$ cat config.mk
export PLATFORM = ihp-sg13g2
export DESIGN_NAME = store_narrow
export DESIGN_NICKNAME = d
export VERILOG_FILES = /design/src/rtl/mem_pkg.sv /design/src/rtl/store_lane_fmt.sv /design/src/rtl/store_narrow.sv
export SDC_FILE = /design/constraint.sdc
export NUM_CORES = 1
export LEC_CHECK = 0
export BUFFER_PORTS_ARGS = -buffer_cell sg13g2_buf_4
export CAP_MARGIN = 20
export CELL_PAD_IN_SITES_DETAIL_PLACEMENT = 0
export CELL_PAD_IN_SITES_GLOBAL_PLACEMENT = 2
export CORE_UTILIZATION = 37
export DETAILED_ROUTE_END_ITERATION = 12
export PLACE_DENSITY = 0.9
export SLEW_MARGIN = 10
export SYNTH_ARGS = -nofsm -noshare
export SYNTH_HDL_FRONTEND = slang
export SYNTH_SLANG_ARGS = --single-unit
$ cat constraint.sdc
create_clock -name clk -period 1.5 [get_ports clk]
set_input_delay 0.075 -clock clk [delete_from_list [all_inputs] [get_ports clk]]
set_output_delay 0.075 -clock clk [all_outputs]
set_load 0.01 [all_outputs]
$ cat src/rtl/mem_pkg.sv
// Shared memory-path definitions: size codes, buffer occupancy states and the byte-lane
// formatter used by the store path (and available to the load-path extenders for lane select).
package mem_pkg;

  localparam logic [1:0] SIZE_BYTE = 2'b00;
  localparam logic [1:0] SIZE_HALF = 2'b01;
  localparam logic [1:0] SIZE_WORD = 2'b10;
  localparam logic [1:0] SIZE_RSVD = 2'b11;

  typedef enum logic [1:0] {
    StEmpty = 2'b00,
    StOne   = 2'b01,
    StTwo   = 2'b10
  } occ_e;

  typedef struct packed {
    logic [31:0] wdata;
    logic [3:0]  be;
  } lane_t;

  // Replicate the significant low bits of the operand across all lanes so the memory only
  // needs the byte enables to pick the destination bytes.
  function automatic lane_t fmt_lane(input logic [1:0] size, input logic [1:0] a,
                                     input logic [31:0] d);
    lane_t r;
    r.wdata = d;
    r.be    = 4'b1111;
    case (size)
      SIZE_BYTE: begin
        r.wdata = {4{d[7:0]}};
        r.be    = 4'b0001 << a;
      end
      SIZE_HALF: begin
        r.wdata = {2{d[15:0]}};
        r.be    = a[1] ? 4'b1100 : 4'b0011;
      end
      default: begin
        r.wdata = d;
        r.be    = 4'b1111;
      end
    endcase
    return r;
  endfunction

  function automatic logic is_misaligned(input logic [1:0] size, input logic [1:0] a);
    logic m;
    case (size)
      SIZE_BYTE: m = 1'b0;
      SIZE_HALF: m = a[0];
      default:   m = (a != 2'b00);
    endcase
    return m;
  endfunction

endpackage

$ cat src/rtl/store_lane_fmt.sv
// Pure combinational store formatter: size/address-low/operand -> lane-replicated data and
// byte enables.
module store_lane_fmt
  import mem_pkg::*;
(
  input  logic [1:0]  size_i,
  input  logic [1:0]  addr_lo_i,
  input  logic [31:0] data_i,
  output logic [31:0] wdata_o,
  output logic [3:0]  be_o
);

  lane_t lane;

  always_comb begin
    lane    = fmt_lane(size_i, addr_lo_i, data_i);
    wdata_o = lane.wdata;
    be_o    = lane.be;
  end

endmodule

$ cat src/rtl/store_narrow.sv
// MEM-stage store formatter with a 2-entry elastic buffer between EX/MEM and data memory.
// Define STORE_MISALIGN_TRAP_EN to trap misaligned half/word stores via the misalign port.
module store_narrow
  import mem_pkg::*;
#(
  parameter int unsigned AW    = 32,
  parameter int unsigned CNT_W = 32
) (
  input  logic             clk,
  input  logic             reset_n,
  input  logic             in_valid,
  output logic             in_ready,
  input  logic [AW-1:0]    in_addr,
  input  logic [1:0]       in_size,
  input  logic [31:0]      in_data,
  output logic             mem_valid,
  input  logic             mem_ready,
  output logic [AW-1:0]    mem_addr,
  output logic [31:0]      mem_wdata,
  output logic [3:0]       mem_be,
`ifdef STORE_MISALIGN_TRAP_EN
  output logic             misalign,
`endif
  output logic [CNT_W-1:0] store_count
);

  typedef struct packed {
    logic [AW-3:0] waddr;
    logic [31:0]   wdata;
    logic [3:0]    be;
  } ent_t;

  occ_e             state_q, state_d;
  ent_t             head_q, head_d;
  ent_t             tail_q, tail_d;
  ent_t             new_ent;
  logic [CNT_W-1:0] count_q, count_d;
  logic [31:0]      fmt_wdata;
  logic [3:0]       fmt_be;
  logic             accept, push, drain, trap;

  store_lane_fmt u_fmt (
    .size_i    (in_size),
    .addr_lo_i (in_addr[1:0]),
    .data_i    (in_data),
    .wdata_o   (fmt_wdata),
    .be_o      (fmt_be)
  );

  assign new_ent = '{waddr: in_addr[AW-1:2], wdata: fmt_wdata, be: fmt_be};

`ifdef STORE_MISALIGN_TRAP_EN
  assign trap = is_misaligned(in_size, in_addr[1:0]);
`else
  assign trap = 1'b0;
`endif

  // Ready and valid come straight from the occupancy register, so there is no comb path
  // from either side of the buffer to the other.
  assign in_ready  = (state_q != StTwo);
  assign mem_valid = (state_q != StEmpty);
  assign accept    = in_valid & in_ready;
  assign push      = accept & ~trap;
  assign drain     = mem_valid & mem_ready;

  assign mem_addr    = {head_q.waddr, 2'b00};
  assign mem_wdata   = head_q.wdata;
  assign mem_be      = head_q.be;
  assign store_count = count_q;

  always_comb begin
    state_d = state_q;
    head_d  = head_q;
    tail_d  = tail_q;
    count_d = drain ? count_q + CNT_W'(1) : count_q;
    case (state_q)
      StEmpty: begin
        if (push) begin
          head_d  = new_ent;
          state_d = StOne;
        end
      end
      StOne: begin
        if (push && drain) begin
          head_d = new_ent;
        end else if (push) begin
          tail_d  = new_ent;
          state_d = StTwo;
        end else if (drain) begin
          state_d = StEmpty;
        end
      end
      StTwo: begin
        if (drain) begin
          head_d  = tail_q;
          state_d = StOne;
        end
      end
      default: state_d = StEmpty;
    endcase
  end

  always_ff @(posedge clk or negedge reset_n) begin
    if (!reset_n) begin
      state_q <= StEmpty;
      head_q  <= '0;
      tail_q  <= '0;
      count_q <= '0;
    end else begin
      state_q <= state_d;
      head_q  <= head_d;
      tail_q  <= tail_d;
      count_q <= count_d;
    end
  end

`ifdef STORE_MISALIGN_TRAP_EN
  logic misalign_q;

  always_ff @(posedge clk or negedge reset_n) begin
    if (!reset_n) begin
      misalign_q <= 1'b0;
    end else begin
      misalign_q <= accept & trap;
    end
  end

  assign misalign = misalign_q;
`endif

endmodule

==> impl_metrics.json, run 1 <==
{
  "result_of_the_run": "finished, violations left",
  "failing_checks": "fanout limit",
  "yosys_warnings": 1,
  "fmax_mhz": 736.1,
  "gp_congestion": 0.5594,
  "floorplan.tapcells": 0,
  "worst_skew_pair.late_latency_ns": 0.37,
  "numCtsBuffers": 49,
  "seqCellArea_um2": 8132,
  "timing_worst_slew_pin_value_ns": 0.3118,
  "yosysUniqueCellTypes": 28,
  "initial_core_util_pct": 37.75,
  "seq_cells_post_synth": 166,
  "synth_ff_type": "dfrbpq_1",
  "chipWidth_um": 227.4,
  "postRouteWirelength_mm": 29.68,
  "cts.sinks": 166,
  "setup_viol": 0,
  "drc_errors": 0,
  "largest_net_degree_at_the_start_of_global_routing": 17,
  "global_route.usage.total_pct": 7.611,
  "critPathCaptureType": "register",
  "global_route_wire_length_before_repair_mm": 45.14,
  "avgRoutedWirePerCell_um": 28.32,
  "synth_largest_area_cell": "dfrbpq_1",
  "fp.dieArea_um2": 51710,
  "firstDrtPassIters": 4,
  "cell_area_reported_after_detailed_placement_um2": 16710,
  "final_antenna_net_count": 0,
  "path_clk_slew_ns": 0.03,
  "most_frequent_standard_cell_in_the_layout_excluding_fill_and_tap_cells": "buf_4",
  "relSlewSlack_pct": 87.56,
  "min-delay-path-class": "in2reg",
  "area_fraction_of_the_dominant_cell_type_after_synthesis_pct": 59.37,
  "die_height_um": 227.4,
  "ctsHtreeMaxLevel": 5,
  "critical_path_class": "reg2reg",
  "design_power_total_w": 0.01558,
  "port_buffers": 169,
  "power_leakage_nw": 1241,
  "r2r_start": "store_count[10]",
  "timing_hold_violations_final": 0,
  "finalCritPeriodShare_pct": 90.56,
  "layout-drive-gt1-share_pct": 22.61,
  "final_design_area_no_fill_um2": 19090,
  "i_o_pins": 172,
  "antenna_found_initial": 0,
  "cts-root-buf": "buf_8",
  "rsz0062_at_grt": "no",
  "fin_setup_tns_ns": 0,
  "multiInputGateArea_um2": 5093,
  "placeableCoreArea_um2": 36290,
  "row_count": 50,
  "ys_seq_area_share_pct": 59.37,
  "worst-endpoint-required_ns": 1.74,
  "synth_top_cells_by_area": "dfrbpq_1 (59%), mux2_1 (10%), a21oi_1 (5.6%)",
  "pins_over_their_fanout_limit": 1,
  "layout.nets": 1114,
  "fin_hold_ws_ns": 0.02421,
  "layout_common_cells": "buf_4 (171), dfrbpq_1 (166), buf_1 (102), a21oi_1 (85), mux2_1 (79)",
  "power.density_nw_per_um2": 816.2,
  "vias": 5939,
  "mappedNetlistArea_um2": 13700,
  "layout.filler_cells": 1959,
  "finalMaxSlewViolations": 0,
  "clock_path_buffers": 3,
  "crit_arrival_ns": 1.60,
  "grt_overflow": 0,
  "synth.avg_cell_area_um2": 19.40,
  "syn_inst": 706,
  "routed_via_density": 5.667,
  "hpwlAfterDp_mm": 22.70,
  "fin_skew_ns": 0.004409,
  "area_growth_syn_to_layout_pct": 39.37,
  "crit_path_start_kind": "register",
  "tritoncts": "built",
  "critPathLaunch": "store_count[10]",
  "timing.critical_path.fanout_max": 4,
  "grt_pass1_vias": 6434,
  "antenna_cells": 0,
  "vdd_drop_max_mv": 10.02,
  "period_needed_ns": 1.358,
  "hold_start": "in_data[19]",
  "detailedRoute.firstIterationViolations": 207,
  "cap_violations": 0
}
[where the power goes]
group          total [W]  switching (W)  internal (W)
logic            0.00264        0.00110       0.00154
registers        0.00833       0.000513       0.00781
clock network    0.00461        0.00144       0.00317
[path summary, 6_finish.rpt]
| path | to | slack [ns] | depth (start not counted) |
|---|---|---|---|
| setup / recovery | store_count[26] | 0.14 | 6 |
| hold / removal | tail_q[23] | 0.02 | 3 |
| setup reg to reg | store_count[26] | 0.14 | 6 |
| hold reg to reg | store_count[31] | 0.28 | 1 |
| max in group asynchronous | tail_q[17] | 0.64 | 4 |
| min in group asynchronous | mem_addr[4] | 0.31 | 2 |
[cells in the mapped netlist (3+ instances only)]
library cell and instances:
and2_1 42, nand4_1 10, nor3_1 3, nand2_1 67, mux2_1 79, xor2_1 5, nand2b_1 19, nor2b_1 10
xnor2_1 27, o21ai_1 68, nor2_1 31, a22oi_1 8, inv_1 17, a21oi_1 85, dfrbpq_1 166, nand3_1 9
buf_1 46
[registers in the layout (all words and copies together), names as in the netlist]
register / cells
mem_be: 4
store_count: 32
mem_wdata: 32
tail_q: 66
mem_addr: 30
state_q: 2
[per-stage QoR]
step | util (%) | instances | worst slack [ns]
2_1_floorplan | - | 707 | 0.1340
3_3_place_gp | 46.05 | 942 | 0.1016
3_5_place_dp | 46.05 | 942 | 0.08426
4_1_cts | 52.49 | 1046 | 0.08321
5_1_grt | 52.61 | 1048 | 0.04361
6_report | 52.61 | 1048 | 0.1416
[kinds of logic after synthesis]
logic type      share of synthesized area [%]
xor+xnor                                3.391
simple gates                            12.44
buf+inv                                 3.418
other cells                           0.05299
flops                                   59.37
compound gates                          10.86
mux                                     10.47
[critical path, cell delays in order (launching register included)]
cell and delay (ns):
dfrbpq_1 0.21, and4_2 0.21, nand4_1 0.18, buf_1 0.13
or4_1 0.25, nor3_1 0.13, xor2_1 0.12
[repair_timing]
| action | 4_1_cts | 5_1_grt |
|---|---|---|
| endpoints found under the setup margin | 0 | 12 |
| hold buffers | 49 | 1 |
| setup buffers | 0 | 1 |
| hold endpoints to repair | 90 | 1 |
| resized for setup | 0 | 1 |
[cell type report]
type | count | area share, %
flip-flops and latches | 166 | 42.60
multi-input cells | 473 | 26.68
clock inverters | 6 | 0.1711
tie cells | 2 | 0.07604
clock buffers | 49 | 7.879
inverters | 17 | 0.4847
repair buffers | 335 | 22.11
[layer usage]
metal / wire length [um] / GRT usage (%) / vias up
Metal4: 127 / 0 / 0
Metal1: - / - / 3210
Metal2: 15180 / 17.49 / 2697
Metal5: 0 / 0 / -
Metal3: 14370 / 13.31 / 32
No activity file was read; power rests on OpenSTA's default activity.
==> run 2: changes to the inputs <==
--- a/config.mk
+++ b/config.mk
@@ -9,10 +9,11 @@
 export CAP_MARGIN = 20
 export CELL_PAD_IN_SITES_DETAIL_PLACEMENT = 0
 export CELL_PAD_IN_SITES_GLOBAL_PLACEMENT = 2
-export CORE_UTILIZATION = 37
+export CORE_UTILIZATION = 38
 export DETAILED_ROUTE_END_ITERATION = 12
-export PLACE_DENSITY = 0.9
+export PLACE_DENSITY = 0.91
 export SLEW_MARGIN = 10
 export SYNTH_ARGS = -nofsm -noshare
 export SYNTH_HDL_FRONTEND = slang
+export SYNTH_HIERARCHICAL = 1
 export SYNTH_SLANG_ARGS = --single-unit
==> impl_metrics.json, run 2 <==
{
  "timing.critical_path.fanout_max": 8,
  "tritoncts": "built",
  "area_fraction_of_the_dominant_cell_type_after_synthesis_pct": 59.00,
  "firstDrtPassIters": 4,
  "detailedRoute.firstIterationViolations": 265,
  "seqCellArea_um2": 8132,
  "final_antenna_net_count": 0,
  "timing_worst_slew_pin_value_ns": 0.2746,
  "failing_checks": "fanout limit",
  "timing_hold_violations_final": 0,
  "placeableCoreArea_um2": 35930,
  "global_route_wire_length_before_repair_mm": 44.14,
  "vias": 5775,
  "setup_viol": 0,
  "fin_skew_ns": 0.01507,
  "yosysUniqueCellTypes": 27,
  "antenna_cells": 0,
  "initial_core_util_pct": 38.36,
  "chipWidth_um": 225.4,
  "hpwlAfterDp_mm": 22.14,
  "numCtsBuffers": 49,
  "routed_via_density": 5.718,
  "area_growth_syn_to_layout_pct": 37.27,
  "yosysMostFrequentCell": "dfrbpq_1",
  "fmax_mhz": 744.7,
  "min-delay-path-class": "in2reg",
  "postRouteWirelength_mm": 28.85,
  "critPathCaptureType": "register",
  "rrSetupSlack_ns": 0.16,
  "gp_congestion": 0.5167,
  "cp_common_cell": "nand4_1",
  "fin_setup_tns_ns": 0,
  "yosys_warnings": 4,
  "port_buffers": 169,
  "place.detailed.instances": 910,
  "relSlewSlack_pct": 89.05,
  "layout.filler_cells": 1932,
  "largest_net_degree_at_the_start_of_global_routing": 17,
  "crit_chain": "and3_1, nand4_1, buf_2, nor4_2, nand4_1, xnor2_1",
  "power.density_nw_per_um2": 823.2,
  "grt_pass1_vias": 6308,
  "timing.critical_path.slowest_stage_cell": "nor4_2",
  "mappedNetlistArea_um2": 13780,
  "vdd_drop_max_mv": 11.28,
  "global_route.usage.total_pct": 7.550,
  "i_o_pins": 172,
  "drc_errors": 0,
  "finalCritPeriodShare_pct": 89.52,
  "layout-drive-gt1-share_pct": 24.16,
  "largest_register_ffs": 66,
  "syn_inst": 685,
  "ys_seq_area_share_pct": 59.00,
  "layout.nets": 1076,
  "cts.sinks": 166,
  "fp.dieArea_um2": 50830,
  "power_leakage_nw": 1225,
  "avgRoutedWirePerCell_um": 28.57,
  "pins_over_their_fanout_limit": 1,
  "result_of_the_run": "finished, violations left",
  "seq_cells_post_synth": 166,
  "floorplan.tapcells": 0,
  "period_needed_ns": 1.343,
  "synth.avg_cell_area_um2": 20.12,
  "critical_path_class": "reg2reg",
  "design_power_total_w": 0.01557,
  "worst-endpoint-required_ns": 1.74,
  "final_cell_count_no_fill": 1010,
  "critical-path-max-stage-delay_ns": 0.28,
  "antenna_found_initial": 0,
  "grt_overflow": 0,
  "cap_violations": 0,
  "worst_skew_pair.late_latency_ns": 0.38,
  "synth_ff_type": "dfrbpq_1",
  "finalMaxSlewViolations": 0,
  "crit_path_start_kind": "register",
  "multiInputGateArea_um2": 5149,
  "most_frequent_standard_cell_in_the_layout_excluding_fill_and_tap_cells": "buf_4",
  "die_height_um": 225.4,
  "crit_arrival_ns": 1.59,
  "layout_common_cells": "buf_4 (173), dfrbpq_1 (166), a21oi_1 (133), mux2_1 (98), buf_1 (90)",
  "path_clk_slew_ns": 0.03,
  "synth_largest_area_cell": "dfrbpq_1",
  "cts-root-buf": "buf_8",
  "synth_top_cells_by_area": "dfrbpq_1 (59%), mux2_1 (13%), a21oi_1 (8.8%)",
  "rsz0062_at_grt": "no",
  "row_count": 50,
  "synth_common_cells": "dfrbpq_1 (166), a21oi_1 (133), mux2_1 (98)",
  "clock_path_buffers": 3,
  "registers.top_by_ff_count": "tail_q",
  "ctsHtreeMaxLevel": 5
}
[run 2: cell count changes after synthesis, sizes merged, moves of 5 or more]
cell    previous run  this run
nor2b             11         2
o21ai             68         6
nand2b            19         1
nor2              31        73
nand2             67        14
and2              42        70
a22oi              8         0
mux2              79        98
inv               17         5
a21oi             85       133
buf               49        54
[run 2: cell families (layout without fill, tap and decap cells)]
logic type / after synthesis / in the layout / synth area share, %
and+or+nand+nor: 188 / 188 / 11.76
muxes: 98 / 98 / 12.90
AOI/OAI and AO/OA: 141 / 141 / 9.334
buffers and inverters: 59 / 383 / 3.581
other: 1 / 2 / 0.05266
DFF: 166 / 166 / 59.00
xor gates and xnor gates: 32 / 32 / 3.370
[run 2: repair_timing]
item / CTS / global route
setup buffers: 0 / 3
resized for setup: 0 / 1
endpoints found under the hold margin: 80 / 2
setup endpoints to repair: 0 / 3
hold buffers: 40 / 2
[run 2: worst max-delay path, delay by kind of cell (launching register included)]
family | cells | cell delay, ns
buffers and inverters | 1 | 0.15
XOR/XNOR | 1 | 0.12
AND/OR/NAND/NOR | 4 | 0.72
flip-flops | 1 | 0.23
[run 2: area by class of cell]
cell class | count | share of cell area [%]
Clock buffer | 49 | 7.951
Clock inverter | 6 | 0.1726
Inverter | 5 | 0.1534
Multi-Input combinational cell | 459 | 27.22
Sequential cell | 166 | 42.98
Tie cell | 2 | 0.07672
Timing Repair Buffer | 323 | 21.44
[run 2: path summary, 6_finish.rpt]
check / endpoint / depth (start not counted) / startpoint
max: store_count[14] / 6 / store_count[1]
min: tail_q[33] / 3 / in_data[29]
max reg2reg: store_count[14] / 6 / store_count[1]
min reg2reg: store_count[31] / 1 / store_count[31]
max in group asynchronous: tail_q[22] / 3 / reset_n
min in group asynchronous: mem_wdata[16] / 2 / reset_n
[run 2: power breakdown]
part           total [W]  switching, W  internal [W]
combinational    0.00264       0.00108       0.00155
clock            0.00462       0.00145       0.00317
sequential       0.00832      0.000489       0.00783
total             0.0156       0.00302        0.0126
[run 2: per-layer routing]
layer	global-route usage (%)	share of wire, %	wire (um)
Metal2	18.58	54	15490
Metal3	12.26	46	13130
Metal4	0	0.80	231
Metal5	0	0	0
[run 2: stage by stage]
step	setup slack, ns	utilization, %	hold slack (ns)	cell area, um^2
finish	0.1572	52.66	0.02527	18920
global placement	0.08321	46.40	0.2747	16670
floorplan	0.2402	-	0.1720	13790
detailed placement	0.06550	46.40	0.2773	16670
global route	0.02929	52.66	0.001160	18920
CTS	0.05828	52.50	0.002371	18860
==> run 3: changes to the inputs <==
--- a/config.mk
+++ b/config.mk
@@ -9,6 +9,7 @@
 export CAP_MARGIN = 20
 export CELL_PAD_IN_SITES_DETAIL_PLACEMENT = 0
 export CELL_PAD_IN_SITES_GLOBAL_PLACEMENT = 2
+export CORE_MARGIN = 20
 export CORE_UTILIZATION = 38
 export DETAILED_ROUTE_END_ITERATION = 12
 export PLACE_DENSITY = 0.91
==> impl_metrics.json, run 3 (synthesis gave the netlist of run 2 again) <==
{
  "result_of_the_run": "finished, violations left",
  "failing_checks": "fanout limit",
  "timing.critical_path.fanout_max": 6,
  "global_route_wire_length_before_repair_mm": 45.78,
  "timing.critical_path.slowest_stage_cell": "nor2_1",
  "finalMaxSlewViolations": 0,
  "globalRoutemetal4Util_pct": 0,
  "layout-drive-gt1-share_pct": 23.76,
  "gr-usage-metal3_pct": 12.46,
  "hold_start": "in_data[25]",
  "ctsHtreeMaxLevel": 5,
  "avgRoutedWirePerCell_um": 29.23,
  "fmax_mhz": 721.8,
  "detailedRoute.firstIterationViolations": 214,
  "grt.metal2_usage_pct": 18.00,
  "worst-endpoint-required_ns": 1.75,
  "hold-path-endpoint": "tail_q[29]",
  "clock_path_buffers": 3,
  "final_antenna_net_count": 0,
  "registers.top_by_ff_count": "tail_q",
  "hpwlAfterDp_mm": 22.61,
  "routed_via_density": 5.767,
  "reg2reg_to": "store_count[20]",
  "r2r_start": "store_count[11]",
  "layout.nets": 1072,
  "antenna_found_initial": 0,
  "fin_ws_ns": 0.1147,
  "crit_chain": "and4_1, nand4_1, nor2_1, nand4_1, xnor2_1",
  "critical-path-max-stage-delay_ns": 0.28,
  "relSlewSlack_pct": 88.70,
  "period_needed_ns": 1.385,
  "firstDrtPassIters": 4,
  "floorplan.tapcells": 0,
  "rsz0062_at_grt": "yes",
  "port_buffers": 169,
  "hold_path_depth": 3,
  "fin_skew_ns": 0.007871,
  "postRouteWirelength_mm": 29.41,
  "die_height_um": 230.4,
  "power.density_nw_per_um2": 825.9,
  "largest_net_degree_at_the_start_of_global_routing": 17,
  "placeableCoreArea_um2": 35210,
  "gp_congestion": 0.5387,
  "fp.dieArea_um2": 53100,
  "tritoncts": "built",
  "final_cell_count_no_fill": 1006,
  "grt_overflow": 0,
  "timing_worst_slew_pin_value_ns": 0.2833,
  "i_o_pins": 172,
  "min-delay-path-class": "in2reg",
  "initial_core_util_pct": 39.15,
  "crit_path_start_kind": "register",
  "place.detailed.instances": 907,
  "layout_common_cells": "buf_4 (171), dfrbpq_1 (166), a21oi_1 (133), mux2_1 (98), buf_1 (93)",
  "rrSetupSlack_ns": 0.11,
  "grt_pass1_vias": 6537,
  "pins_over_their_fanout_limit": 1,
  "path_clk_slew_ns": 0.03,
  "fin_hold_ws_ns": 0.02400,
  "cp_common_cell": "nand4_1",
  "setup_viol": 0,
  "cap_violations": 0,
  "critPathCaptureType": "register",
  "power_leakage_nw": 1189,
  "largest_register_ffs": 66,
  "preCtsSetupSlack_ns": 0.09854,
  "worst_skew_pair.late_latency_ns": 0.37,
  "drc_errors": 0,
  "vias": 5802,
  "cts-root-buf": "buf_8",
  "antenna_cells": 0,
  "critical_path_class": "reg2reg",
  "area_growth_syn_to_layout_pct": 36.69,
  "global_route.usage.total_pct": 7.472,
  "worst-r2r-cell-count": 5,
  "chipWidth_um": 230.4,
  "finalCritPeriodShare_pct": 92.36,
  "most_frequent_standard_cell_in_the_layout_excluding_fill_and_tap_cells": "buf_4",
  "timing_hold_violations_final": 0,
  "cts.sinks": 166,
  "grt_busiest_layer": "Metal2",
  "crit_arrival_ns": 1.64,
  "row_count": 49,
  "numCtsBuffers": 49,
  "vdd_drop_max_mv": 9.163
}
==> run 3: what timing repair did <==
item / CTS / global route
endpoints found under the setup margin: 1 / 6
gates resized for setup: 1 / 1
setup buffers: 1 / 2
pin swaps: 0 / 2
hold endpoints to repair: 83 / 0
hold buffers: 41 / 0
==> run 3: how the worst max path moves through the flow <==
stage	slack (ns)	end	start
final	0.11	store_count[20]	store_count[11]
after global routing	-0.02	store_count[24]	store_count[11]
after CTS	0.09	store_count[31]	store_count[1]
after detailed placement	0.1	mem_addr[26]	state_q[1]
after global placement	0.09	mem_addr[21]	state_q[1]
after floorplan	0.24	store_count[31]	state_q[1]
==> run 3: metal layers <==
layer	share of wire (%)	wire, um
Metal4	0.46	135
Metal3	46	13540
Metal5	0.041	12
Metal2	53	15710
==> run 3: cell type report <==
class,count,area (um^2)
Multi-Input combinational cell,459,5160
Fill cell,1865,16370
Inverter,5,27.22
Tie cell,2,14.52
Clock buffer,49,1504
Sequential cell,166,8132
Timing Repair Buffer,319,3968
Clock inverter,6,32.66
==> run 3: stage by stage <==
stage          instance area (um^2)  TNS [ns]  util, %  power, W
6_report                      18840         0    53.51   0.01556
5_1_grt                       18840  -0.01946    53.51   0.01622
4_1_cts                       18810         0    53.44   0.01570
3_5_place_dp                  16600         0    47.14   0.01096
3_3_place_gp                  16600         0    47.14   0.01091
2_1_floorplan                 13790         0        -  0.009467
==> run 3: critical path, delay by kind of cell (launching register included) <==
kind | cells | cell delay [ns]
AND/OR/NAND/NOR | 4 | 0.90
flip-flops | 1 | 0.24
XOR/XNOR | 1 | 0.12
==> run 3: power breakdown <==
part	internal, W	switching (W)
Clock	0.00317	0.00145
Combinational	0.00153	0.00108
Sequential	0.00783	0.000502
